`src/rtl/k12a_fetch_if.sv`:
```
// Fetch-stage bus: control/redirect inputs, byte-wide memory read port, and the
// program counter and instruction register views.
interface k12a_fetch_if;
  logic        fetch_start;
  logic        pc_load;
  logic [15:0] pc_load_value;
  logic        skip;
  logic        mem_ready;
  logic [7:0]  mem_data;
  logic [15:0] mem_addr;
  logic        mem_rd;
  logic [15:0] pc;
  logic [15:0] inst;
  logic        inst_valid;
  logic        busy;

  modport master (
    output fetch_start, pc_load, pc_load_value, skip, mem_ready, mem_data,
    input  mem_addr, mem_rd, pc, inst, inst_valid, busy
  );

  modport slave (
    input  fetch_start, pc_load, pc_load_value, skip, mem_ready, mem_data,
    output mem_addr, mem_rd, pc, inst, inst_valid, busy
  );
endinterface

```
`src/rtl/k12a_fetch.sv`:
```
// Instruction fetch: owns the PC, reads two bytes (high first) from byte memory
// and assembles the 16-bit instruction register; handles jump loads and skips.
module k12a_fetch #(
  parameter logic [15:0] RESET_PC   = 16'h0000,
  parameter logic [15:0] RESET_INST = 16'h0000
) (
  input  logic         clock,
  input  logic         reset,
  k12a_fetch_if.slave  bus
);

  typedef enum logic [1:0] {IDLE, FETCH_HI, FETCH_LO} state_e;

  state_e      state_q, state_d;
  logic [15:0] pc_q, pc_d;
  logic [15:0] inst_q, inst_d;
  logic [7:0]  hi_q, hi_d;
  logic        vld_q, vld_d;

  always_ff @(posedge clock or posedge reset) begin
    if (reset) begin
      state_q <= IDLE;
      pc_q    <= RESET_PC;
      inst_q  <= RESET_INST;
      hi_q    <= 8'h00;
      vld_q   <= 1'b0;
    end else begin
      state_q <= state_d;
      pc_q    <= pc_d;
      inst_q  <= inst_d;
      hi_q    <= hi_d;
      vld_q   <= vld_d;
    end
  end

  always_comb begin
    state_d = state_q;
    pc_d    = pc_q;
    inst_d  = inst_q;
    hi_d    = hi_q;
    vld_d   = 1'b0;
    unique case (state_q)
      IDLE: begin
        if (bus.pc_load)          pc_d = bus.pc_load_value;
        else if (bus.skip)        pc_d = pc_q + 16'd2;
        else if (bus.fetch_start) state_d = FETCH_HI;
      end
      FETCH_HI: begin
        // A redirect wins over a completing byte; the partial fetch is dropped.
        if (bus.pc_load) begin
          pc_d    = bus.pc_load_value;
          state_d = IDLE;
        end else if (bus.mem_ready) begin
          hi_d    = bus.mem_data;
          pc_d    = pc_q + 16'd1;
          state_d = FETCH_LO;
        end
      end
      FETCH_LO: begin
        if (bus.pc_load) begin
          pc_d    = bus.pc_load_value;
          state_d = IDLE;
        end else if (bus.mem_ready) begin
          inst_d  = {hi_q, bus.mem_data};
          pc_d    = pc_q + 16'd1;
          vld_d   = 1'b1;
          state_d = IDLE;
        end
      end
      default: state_d = IDLE;
    endcase
  end

  assign bus.mem_addr   = pc_q;
  assign bus.mem_rd     = (state_q != IDLE);
  assign bus.busy       = (state_q != IDLE);
  assign bus.pc         = pc_q;
  assign bus.inst       = inst_q;
  assign bus.inst_valid = vld_q;

endmodule

```
`src/flat_wrapper.sv`:
```
// flat-port wrapper written by rule: the top's interface ports become plain ports
module k12a_fetch_flat 
#(
  parameter logic [15:0] RESET_PC   = 16'h0000,
  parameter logic [15:0] RESET_INST = 16'h0000
)
  (clock, reset, bus_fetch_start, bus_pc_load, bus_pc_load_value, bus_skip, bus_mem_ready, bus_mem_data, bus_mem_addr, bus_mem_rd, bus_pc, bus_inst, bus_inst_valid, bus_busy);
  k12a_fetch_if bus_i ();
  input  logic clock;
  input  logic reset;
  input wire logic [$bits(bus_i.fetch_start)-1:0] bus_fetch_start;
  input wire logic [$bits(bus_i.pc_load)-1:0] bus_pc_load;
  input wire logic [$bits(bus_i.pc_load_value)-1:0] bus_pc_load_value;
  input wire logic [$bits(bus_i.skip)-1:0] bus_skip;
  input wire logic [$bits(bus_i.mem_ready)-1:0] bus_mem_ready;
  input wire logic [$bits(bus_i.mem_data)-1:0] bus_mem_data;
  output wire logic [$bits(bus_i.mem_addr)-1:0] bus_mem_addr;
  output wire logic [$bits(bus_i.mem_rd)-1:0] bus_mem_rd;
  output wire logic [$bits(bus_i.pc)-1:0] bus_pc;
  output wire logic [$bits(bus_i.inst)-1:0] bus_inst;
  output wire logic [$bits(bus_i.inst_valid)-1:0] bus_inst_valid;
  output wire logic [$bits(bus_i.busy)-1:0] bus_busy;
  assign bus_i.fetch_start = bus_fetch_start;
  assign bus_i.pc_load = bus_pc_load;
  assign bus_i.pc_load_value = bus_pc_load_value;
  assign bus_i.skip = bus_skip;
  assign bus_i.mem_ready = bus_mem_ready;
  assign bus_i.mem_data = bus_mem_data;
  assign bus_mem_addr = bus_i.mem_addr;
  assign bus_mem_rd = bus_i.mem_rd;
  assign bus_pc = bus_i.pc;
  assign bus_inst = bus_i.inst;
  assign bus_inst_valid = bus_i.inst_valid;
  assign bus_busy = bus_i.busy;
  k12a_fetch #(.RESET_PC(RESET_PC), .RESET_INST(RESET_INST)) u_core (.clock(clock), .reset(reset), .bus(bus_i));
endmodule
```
`config.mk`:
```
export PLATFORM = ihp-sg13g2
export DESIGN_NAME = k12a_fetch_flat
export DESIGN_NICKNAME = d
export VERILOG_FILES = /design/src/rtl/k12a_fetch_if.sv /design/src/rtl/k12a_fetch.sv /design/src/flat_wrapper.sv
export SDC_FILE = /design/constraint.sdc
export NUM_CORES = 1
export LEC_CHECK = 0
export BUFFER_PORTS_ARGS = -buffer_cell sg13g2_buf_2
export CAP_MARGIN = 20
export CORE_MARGIN = 20
export CORE_UTILIZATION = 52
export CTS_CLUSTER_SIZE = 7
export DETAILED_ROUTE_END_ITERATION = 8
export GPL_TIMING_DRIVEN = 0
export PLACE_DENSITY = 0.84
export SLEW_MARGIN = 30
export SYNTH_ARGS = -nofsm -noshare
export SYNTH_HDL_FRONTEND = slang
export SYNTH_SLANG_ARGS = --single-unit
```
`constraint.sdc`:
```
create_clock -name clock -period 1.3 [get_ports clock]
set_input_delay 0.13 -clock clock [delete_from_list [all_inputs] [get_ports clock]]
set_output_delay 0.13 -clock clock [all_outputs]
set_load 0.02 [all_outputs]
```
# Yosys cells after proc, flatten, opt, wreduce, memory -nomap -nowiden
# Index checks and enable logic that the tools add are counted.
# Widths: inputs -> output; s select.
[totals]
regBits = 43
latch_bits = 0
ramBits = 0
romBits = 0
in_bits = 30
out_inout_bits = 51
word_cells = 41
memories = 0
[op_classes]
n_addsub = 2
multipliers = 0
n_div = 0
order_cmp = 0
n_eq_ne = 9
n_shift = 0
muxes = 16
bitwise_logic = 1
reduce_logical = 8
[ops]
columns = ["cell", "count"]
rows = [
  ["$mux 16", 4],
  ["$pmux 16 s2", 1],
  ["$add 16x1->16 const B", 1],
  ["$add 16x2->16 const B", 1],
  ["$mux 2", 7],
  ["$ne 3x3->1 const B", 3],
  ["$reduce_and 3->1", 3],
  ["$ne 2x2->1 const B", 3],
  ["$pmux 2 s3", 1],
  ["$reduce_and 5->1", 1],
  ["$reduce_bool 2->1", 2],
  ["$mux 1", 3],
  ["$ne 3x1->1 const B", 1],
  ["$eq 2x1->1 const B", 1],
  ["$eq 2x2->1 const B", 1],
  ["$logic_not 2->1", 1],
  ["$reduce_or 2->1", 1],
  ["$not 1->1", 1],
]

# Longest topological paths before layout
# Gate-level depths: netlist of run 1.
[logic_depth]
word_depth = 4
ltp_mapped = 8
mapped_depth_nobuf = 6

# Least setup slack after synthesis of run 1
# Ideal clock, no wire load.
[synth_timing]
path_type = "reg-to-reg"
from = "register u_core.pc_q[1] (netlist: u_core.bus.mem_addr[1])"
to = "register u_core.pc_q[14] (netlist: u_core.bus.mem_addr[14])"
setup_time_ns = 0.138
arrival_ns = 1.125
required_ns = 1.162
setup_slack_ns = 0.037
path_stages_with_launch = 7
n_path_buf = 1
synth_period_minus_slack_ns = 1.263
path_cell_list = "dfrbpq_1 and4_1 and4_1 buf_8 nand4_1 and3_1 nor4_1"
[synth_via]
elab_chain_len = 4
word_cells_on_any_way = 7
cone_classes = "2 x add/sub; 5 x mux"
[synth_rtl]
columns = ["element", "line_no", "text"]
rows = [
  ["start, declared", "k12a_fetch.sv:15", "logic [15:0] pc_q, pc_d;"],
  ["start signal, assigned", "k12a_fetch.sv:29", "pc_q <= pc_d;"],
  ["$add 16x2->16 or $add 16x1->16 (tied branches)", "k12a_fetch.sv:45, k12a_fetch.sv:55, k12a_fetch.sv:65", ""],
  ["$mux 16, on equally long branches", "k12a_fetch.sv:45, k12a_fetch.sv:53, k12a_fetch.sv:63", ""],
  ["$mux 16, on equally long branches", "k12a_fetch.sv:44, k12a_fetch.sv:60", ""],
  ["$pmux 16 s2 (*)", "k12a_fetch.sv:42", "unique case (state_q)"],
]
# Mark *: on every way between the ends. The rest lies on a longest branch, timed or not. The select of a mux whose other input is x is not followed.
# A chain may end at the register's enable or synchronous reset.

# Final worst setup path of run 1
[layout_timing]
from = "register u_core.pc_q[3] (netlist: u_core.bus.mem_addr[3])"
to = "register u_core.pc_q[15] (netlist: u_core.bus.mem_addr[15])"
# The elaborated chain is that of the path after synthesis.

==> results of run 1 <==
[worst reg2reg max path: stages, from the launching register on]
cell and delay [ps]:
dfrbpq_2 240, and4_1 190, and4_1 180, buf_8 90, nand4_1 190, a21o_1 150
a221oi_1 90
[per-layer routing]
metal   up-vias  share of wire [%]  GRT usage (%)
Metal5        -                  0              0
Metal4        0                5.6         0.0551
Metal1     1166                  -              -
Metal3       97                 44           12.5
Metal2     1002                 50           21.1
[final cells by class]
| cell class | count | area, µm² |
|---|---|---|
| Buffer | 30 | 287 |
| Timing Repair Buffer | 112 | 1030 |
| Fill cell | 379 | 2320 |
| Clock inverter | 5 | 27.2 |
| Multi-Input combinational cell | 164 | 1790 |
| Clock buffer | 9 | 131 |
| Inverter | 15 | 96.2 |
| Sequential cell | 43 | 2120 |
[power breakdown]
part / internal, mW / switching, mW
Sequential: 2.10 / 0.121
Clock: 0.266 / 0.299
Combinational: 0.382 / 0.454
[layout by cell type, fill, tap and decap left out, types with 2 or more instances in the layout]
cell type / Yosys / routed
buf_4: 2 / 11
nand2b_1: 5 / 5
a21oi_1: 13 / 12
dfrbpq_1: 43 / 35
and3_1: 2 / 2
mux2_1: 24 / 24
a22oi_1: 13 / 13
nand3_1: 9 / 9
nor2b_1: 2 / 2
inv_1: 11 / 16
buf_8: 1 / 7
a221oi_1: 4 / 4
nor3_1: 9 / 9
inv_4: 1 / 2
buf_2: 5 / 86
and4_1: 3 / 3
and2_1: 3 / 3
nand2_1: 10 / 10
nand4_1: 6 / 6
nor4_1: 3 / 3
buf_1: 22 / 47
nor2_1: 17 / 17
inv_2: 3 / 2
dfrbpq_2: 0 / 8
a21o_1: 4 / 4
o21ai_1: 28 / 28
[metrics by stage]
step	setup WS (ps)	instance area (µm²)	TNS [ps]
4_1_cts	2.58	5350	0
6_report	0.628	5480	0
5_1_grt	-20.9	5480	-20.9
2_1_floorplan	36.9	4240	0
3_3_place_gp	-144	4970	-5840
3_5_place_dp	-327	5130	-4000
[synthesized netlist by cell type, drive strengths merged, types with 5 or more instances]
master / number
nand2: 11
nor3: 10
mux2: 24
nor2: 18
o21ai: 28
nand4: 6
a21oi: 13
nand3: 9
inv: 15
a22oi: 13
nand2b: 5
dfrbpq: 43
buf: 30
[cell families after synthesis]
logic type      Yosys count
buf+inv                  45
flops                    43
mux                      24
xor+xnor                  1
simple gates             77
compound gates           62
[sequential cells by signal, indices dropped and copies added, names as in the netlist]
name                   flops
u_core.hi_q                8
u_core.bus.mem_addr       16
u_core.bus.inst           16
u_core.state_q             2
u_core.bus.inst_valid      1
[repair_timing]
action,CTS,global route
setup endpoints to repair,24,23
pin swaps,4,6
endpoints found under the hold margin,0,0
setup buffers,2,8
gates resized for setup,11,16
[worst paths after layout]
path	depth (start not counted)	slack, ps	endpoint
worst max-delay path	6	0.6	u_core.bus.mem_addr[15]
worst min-delay path	3	100	u_core.state_q[0]
worst max register to register	6	0.6	u_core.bus.mem_addr[15]
worst min register to register	1	320	u_core.bus.inst[8]
max in group asynchronous	4	690	u_core.bus.inst[10]
min in group asynchronous	3	300	u_core.hi_q[6]
==> results.txt, run 1 <==
Outcome: complete, no violations
Pwr Total: 3.62 mW
Tmin final: 1300 ps
Mean Syn Cell Area: 16.8 µm²
Mapped Area: 4240 µm²
Placeable Area: 7800 µm²
Die height: 130 µm
Syn-to-layout area delta: 29.2%
Crit Path Max Fanout: 8
Largest net degree at the start of global routing: 9
Total die area: 17000 µm²
Dpl cells: 354
Crit. Startpoint: u_core.bus.mem_addr[3]
Synthesized instance count: 252
Remaining antenna violation count after routing: 0
Ant. Diodes: 0
Worst skew pair latency: 230 ps
CP max-delay cell: dfrbpq_2
PwrDens: 661 nW/µm²
Critical path class: flip-flop to flip-flop
Max-cap violation count: 0
Setup violators final: 0
Worst r2r src: u_core.bus.mem_addr[3]
Largest stage delay, worst path: 240 ps
Post-synthesis simple-gate area fraction: 16.8%
Hold-fix buffers at CTS: 0
Most area-consuming cells after synthesis: dfrbpq_1 50%, mux2_1 10%, o21ai_1 6.0%, buf_1 3.8%, a22oi_1 3.3%
Root buf cell: buf_4
Compound-gate portion of the synthesized area: 14.7%
Clk slew on worst S/H paths: 50 ps
Number of global-route vias before repair: 2295
Via count: 2265
First-pass GRT wire length: 15500 µm
GPL Wtd Cong: 0.539
H-tree level count: 3
Leakage: 182 nW
Min-delay src: bus_fetch_start
Post-synthesis xor/xnor area fraction: 0.342%
Hold_ws: 101 ps
Io pins: 81
Routed WL: 10200 µm
TritonCTS Buffers: 9
Metal2 WL: 5130 µm
Max-fanout violation count: 0
Final cell count without fillers: 378
Final Hold Viols: 0
Post-synthesis sequential area ratio: 49.6%
DRC violations left: 0
Slew Viols, Final: 0
Share of cells above drive strength 1: 32.3%
Synth Warn #: 1
Tapcells: 0
Setup crit start kind: flip-flop
CP top delay family: simple AND/OR/NAND/NOR gates
Peak VDD IR: 7.51 mV
Slew HR: 87.7%
DRT iter0 DRCs: 214
Vias per cell: 5.99
Detailed-placement wirelength estimate: 7910 µm
Skew final: 10.0 ps
Metal3 wire len: 4510 µm
Starting Density: 54.4%
Num Clock Sinks: 43
Main synth FF type: dfrbpq_1
Worst setup EP type: flip-flop
Syn_nets: 282
Clk buf depth: 2
Row count: 23
Port bufs: 80
CP required: 1380 ps
Critical path's most frequent cell: and4_1
Final worst-path cycle share: 100%
TritonRoute pass-1 iters: 4
Actual slew at the worst max-slew pin: 308 ps
Total GRT Usage: 8.13%
Mux share of post-synthesis cell area: 10.3%
Area leader, netlist: dfrbpq_1
Synth unique cells: 34
CP bufs+invs: 1
TritonCTS clock tree: done
Die Wd: 130 µm
Initial antenna violation count: 0
Final core occ: 70.3%
WL/cell: 27.0 µm
Metal4 wire length: 568 µm
Main combinational cell family by area after synthesis: simple AND/OR/NAND/NOR gates
Share of the synthesized area in the top cell type: 49.6%
Nets: 405
Crit path DAT: 1380 ps
Crit path cell chain: and4_1 > and4_1 > buf_8 > nand4_1 > a21o_1 > a221oi_1
Fmax: 770 MHz
FF+latch count, synth: 43
Worst Hold Class: input pin to flip-flop
Remaining Overflow, GRT: 0
Power figures use the tool's default switching activity.
==> run 2: changes to the inputs <==
- CORE_ASPECT_RATIO: unset -> 0.9
- REMOVE_ABC_BUFFERS: unset -> 1
==> results.txt, run 2 (synthesized netlist as in run 1, its figures left out) <==
GPL Wtd Cong: 0.512
Starting Density: 56.3%
Ant. Diodes: 0
Root buf cell: buf_4
Slew Viols, Final: 0
Placed inst area: 4920 µm²
Slew HR: 86.2%
Setup TNS: 0 ps
Min-delay src: bus_pc_load_value[14]
Hold EP: u_core.bus.mem_addr[14]
Syn-to-layout area delta: 24.2%
Num Clock Sinks: 43
Die Wd: 135 µm
Commonest non-fill, non-tap cell in the layout: buf_2
Port bufs: 80
TritonCTS Buffers: 9
Peak VDD IR: 6.44 mV
Register area: 2110 µm²
H-tree level count: 3
Metal4 wire length: 420 µm
Tapcells: 0
Number of global-route vias before repair: 2161
Initial antenna violation count: 0
PnR worst setup slack: 48.9 ps
WL/cell: 28.1 µm
PwrDens: 676 nW/µm²
Critical path class: flip-flop to flip-flop
Total die area: 17000 µm²
R2R cell count: 9
Clk slew on worst S/H paths: 50 ps
Final worst-path cycle share: 96.2%
Skew final: 10.4 ps
Routed WL: 9990 µm
Fmax: 799 MHz
Remaining antenna violation count after routing: 0
First-pass GRT wire length: 14700 µm
Setup crit start kind: flip-flop
Actual slew at the worst max-slew pin: 346 ps
Top routing layer used: Metal5
Die height: 126 µm
Hold depth: 3
Most frequent cells in the layout: 82 x buf_2, 41 x dfrbpq_1, 28 x o21ai_1, 26 x buf_1, 24 x mux2_1
Row count: 21
Placeable Area: 7540 µm²
Hold_ws: 96.8 ps
Worst skew pair latency: 230 ps
Worst r2r src: u_core.state_q[1]
CP required: 1400 ps
TritonCTS clock tree: done
Crit Path Max Fanout: 8
Setup violators final: 0
Final Hold Viols: 0
TritonRoute pass-1 iters: 4
Io pins: 81
Hold-fix buffers at CTS: 0
DRT iter0 DRCs: 194
DRC violations left: 0
Metal2 WL: 5450 µm
Fillers: 371
Outcome: complete, no violations
Vias per cell: 6.27
Leakage: 175 nW
Share of cells above drive strength 1: 32.7%
Worst Hold Class: input pin to flip-flop
Max-fanout violation count: 0
Max-cap violation count: 0
Via count: 2226
Pre-CTS WS: -600 ps
Detailed-placement wirelength estimate: 7600 µm
Worst setup EP type: flip-flop
R2R setup slack: 50 ps
Remaining Overflow, GRT: 0
Finished Cell Area: 5270 µm²
Crit path DAT: 1350 ps
Largest net degree at the start of global routing: 9
Multi-input logic area: 1800 µm²
FF-to-FF End: u_core.bus.mem_addr[6]
Nets: 382
Metal3 wire len: 4090 µm
Clk buf depth: 2
Total GRT Usage: 7.91%
Tmin final: 1250 ps
[run 2: cell count changes in the layout (fill, tap and decap cells not counted), sizes merged]
| cell | before | now |
|---|---|---|
| buf | 151 | 128 |
[run 2: worst max path at each step]
stage / startpoint / end / slack [ps] / cells past startpoint
after floorplan: u_core.bus.mem_addr[1] / u_core.bus.mem_addr[14] / -40 / 5
after global routing: u_core.bus.mem_addr[8] / u_core.bus.mem_addr[15] / -4 / 6
final: u_core.state_q[1] / u_core.bus.mem_addr[6] / 50 / 9
after global placement: bus_pc_load / u_core.bus.inst[2] / -330 / 5
after CTS: u_core.bus.mem_addr[1] / u_core.bus.mem_addr[14] / 5 / 6
after detailed placement: bus_pc_load / u_core.bus.inst[5] / -600 / 10
[run 2: critical path: stages (launching register included)]
cell	delay (ps)
dfrbpq_2	190
buf_4	90
nor2_2	90
inv_4	60
o21ai_1	140
a21o_2	210
buf_8	100
buf_1	100
o21ai_1	80
o21ai_1	50
[run 2: routing by layer]
| metal | vias up | track usage [%] |
|---|---|---|
| Metal3 | 85 | 11.5 |
| Metal5 | - | 0 |
| Metal2 | 1012 | 21.3 |
| Metal4 | 4 | 0 |
| Metal1 | 1125 | - |
[run 2: through the flow]
stage	cells	utilization, %	power (mW)
floorplan	222	-	2.62
global placement	302	62.5	2.93
detailed placement	330	65.2	2.98
CTS	348	68.4	3.55
global route	355	69.9	3.70
finish	355	69.9	3.56
[run 2: timing repair]
action,in CTS,in global routing
gates resized for setup,18,14
pin swaps,5,4
setup buffers,5,8
setup endpoints to repair,30,30
[run 2: report_power, final]
group	internal [mW]	switching, mW
combinational	0.345	0.433
clock	0.266	0.302
sequential	2.09	0.123
[run 2: cell type report]
cell class / count / area share [%]
Clock inverter: 5 / 0.516
Sequential cell: 43 / 40.0
Inverter: 15 / 1.82
Multi-Input combinational cell: 164 / 34.1
Timing Repair Buffer: 119 / 21.1
Clock buffer: 9 / 2.48
==> run 3: changes to the inputs <==
- CORE_MARGIN: 20 -> 30
==> results.txt, run 3 (synthesized netlist as in run 1, its figures left out) <==
Outcome: complete, no violations
Clk buf depth: 2
WL/cell: 28.9 µm
TritonRoute pass-1 iters: 4
TritonCTS clock tree: done
Commonest non-fill, non-tap cell in the layout: buf_2
CP top delay family: simple AND/OR/NAND/NOR gates
GR Util Metal3: 8.83%
Max-cap violation count: 0
Vias per cell: 6.20
DRT iter0 DRCs: 193
Routed WL: 10400 µm
Crit path DAT: 1370 ps
Port bufs: 80
Total die area: 22600 µm²
Remaining antenna violation count after routing: 0
Most frequent cells in the layout: 85 x buf_2, 37 x dfrbpq_1, 34 x buf_1, 28 x o21ai_1, 24 x mux2_1
Ant. Diodes: 0
CP max-delay cell: and4_2
Critical path class: flip-flop to flip-flop
First-pass GRT wire length: 15200 µm
Die height: 146 µm
Largest net degree at the start of global routing: 9
TritonCTS Buffers: 9
H-tree level count: 3
Initial antenna violation count: 0
Row count: 22
Switching part of the total: 24.3%
Worst setup EP type: flip-flop
Final cell count without fillers: 361
Number of global-route vias before repair: 2131
Setup crit start kind: flip-flop
Max-fanout violation count: 0
Metal2 Use GR: 16.6%
Detailed-placement wirelength estimate: 8230 µm
Nets: 388
Tmin final: 1260 ps
Logic gate share of total power: 22.3%
Setup violators final: 0
RSZ-0062 raised after global routing: true
Final Hold Viols: 0
Remaining Overflow, GRT: 0
Internal power: 2.72 mW
Root buf cell: buf_4
Num Clock Sinks: 43
Actual slew at the worst max-slew pin: 314 ps
Crit path cell chain: buf_4 > and3_2 > and4_2 > nand3_1 > buf_1 > or4_1 > nand4_1
Hold-fix buffers at CTS: 0
Dpl cells: 332
Io pins: 81
Leakage: 193 nW
Via count: 2237
Slew Viols, Final: 0
R2R setup slack: 40 ps
Skew final: 6.64 ps
Metal4 Usage GRT: 0.138%
Share of cells above drive strength 1: 33.0%
Starting Density: 54.0%
Fillers: 386
CP bufs+invs: 2
Fmax: 795 MHz
Peak VDD IR: 3.81 mV
Syn-to-layout area delta: 24.9%
Pwr Total: 3.59 mW
DRC violations left: 0
Largest stage delay, worst path: 220 ps
Placeable Area: 7860 µm²
GPL Wtd Cong: 0.555
Total GRT Usage: 6.18%
PwrDens: 678 nW/µm²
Switch Pwr: 0.872 mW
Clk slew on worst S/H paths: 40 ps
Worst skew pair latency: 230 ps
Busiest grt layer: Metal2
Multi-input logic area: 1810 µm²
CP required: 1410 ps
Die Wd: 155 µm
Slew HR: 87.5%
Final worst-path cycle share: 96.7%
Clock power share: 15.9%
Crit Path Max Fanout: 8
Worst Hold Class: input pin to flip-flop
Reg power frac: 61.8%
Register area: 2120 µm²
Tapcells: 0
run 3: cell count changes in the layout (fill, tap and decap cells not counted):
cell      change
buf_1         +8
buf_4         -5
dfrbpq_2      +4
nor4_2        +1
nor4_1        -1
dfrbpq_1      -4
buf_2         +3
run 3: layout make-up:
class | count | area share [%]
sequential | 43 | 39.9
timing repair buffer | 125 | 21.2
multi-input combinational | 164 | 34.1
clock buffer | 9 | 2.46
clock inverter | 5 | 0.513
inverter | 15 | 1.81
run 3: routing by layer:
layer   up-vias  wire, µm
Metal1     1139         -
Metal2     1010      5620
Metal3       88      4330
Metal4        0       477
Metal5        -         0
run 3: worst paths after layout:
check	startpoint	to	cells past startpoint
max	u_core.bus.mem_addr[7]	u_core.bus.mem_addr[12]	7
min	bus_pc_load_value[14]	u_core.bus.mem_addr[14]	3
max reg2reg	u_core.bus.mem_addr[7]	u_core.bus.mem_addr[12]	7
min reg2reg	u_core.bus.inst[10]	u_core.bus.inst[10]	1
max in group asynchronous	reset	u_core.bus.inst[9]	5
min in group asynchronous	reset	u_core.bus.inst[6]	3
run 3: worst min-delay path: cells and delay by family:
kind	cells	cell delay (ps)
and+or+nand+nor	2	110
buffers and inverters	1	60
run 3: repair_timing:
action                     CTS  global route
pin swaps                    4             4
setup buffers                5            11
resized for setup           13            17
setup endpoints to repair   30            38
run 3: per-stage QoR:
| stage | instance area [µm²] | TNS [ps] | hold WS, ps | worst slack, ps | util, % |
|---|---|---|---|---|---|
| final | 5300 | 0 | 93.6 | 42.4 | 67.4 |
| after global routing | 5300 | -48.9 | 73.5 | -23.8 | 67.4 |
| after CTS | 5150 | 0 | 83.4 | 10.1 | 65.6 |
| after detailed placement | 4930 | -9150 | 309 | -331 | 62.7 |
| after global placement | 4710 | -12580 | 307 | -338 | 59.9 |
| after floorplan | 3990 | -42.0 | 183 | -37.2 | - |
run 3: power by group through the flow:
stage               combinational (mW)  sequential (mW)  clock, mW
floorplan                        0.252             2.37          0
global placement                 0.688             2.25          0
detailed placement               0.761             2.23          0
CTS                              0.772             2.21      0.572
global route                     0.873             2.24      0.617
finish                           0.802             2.22      0.570
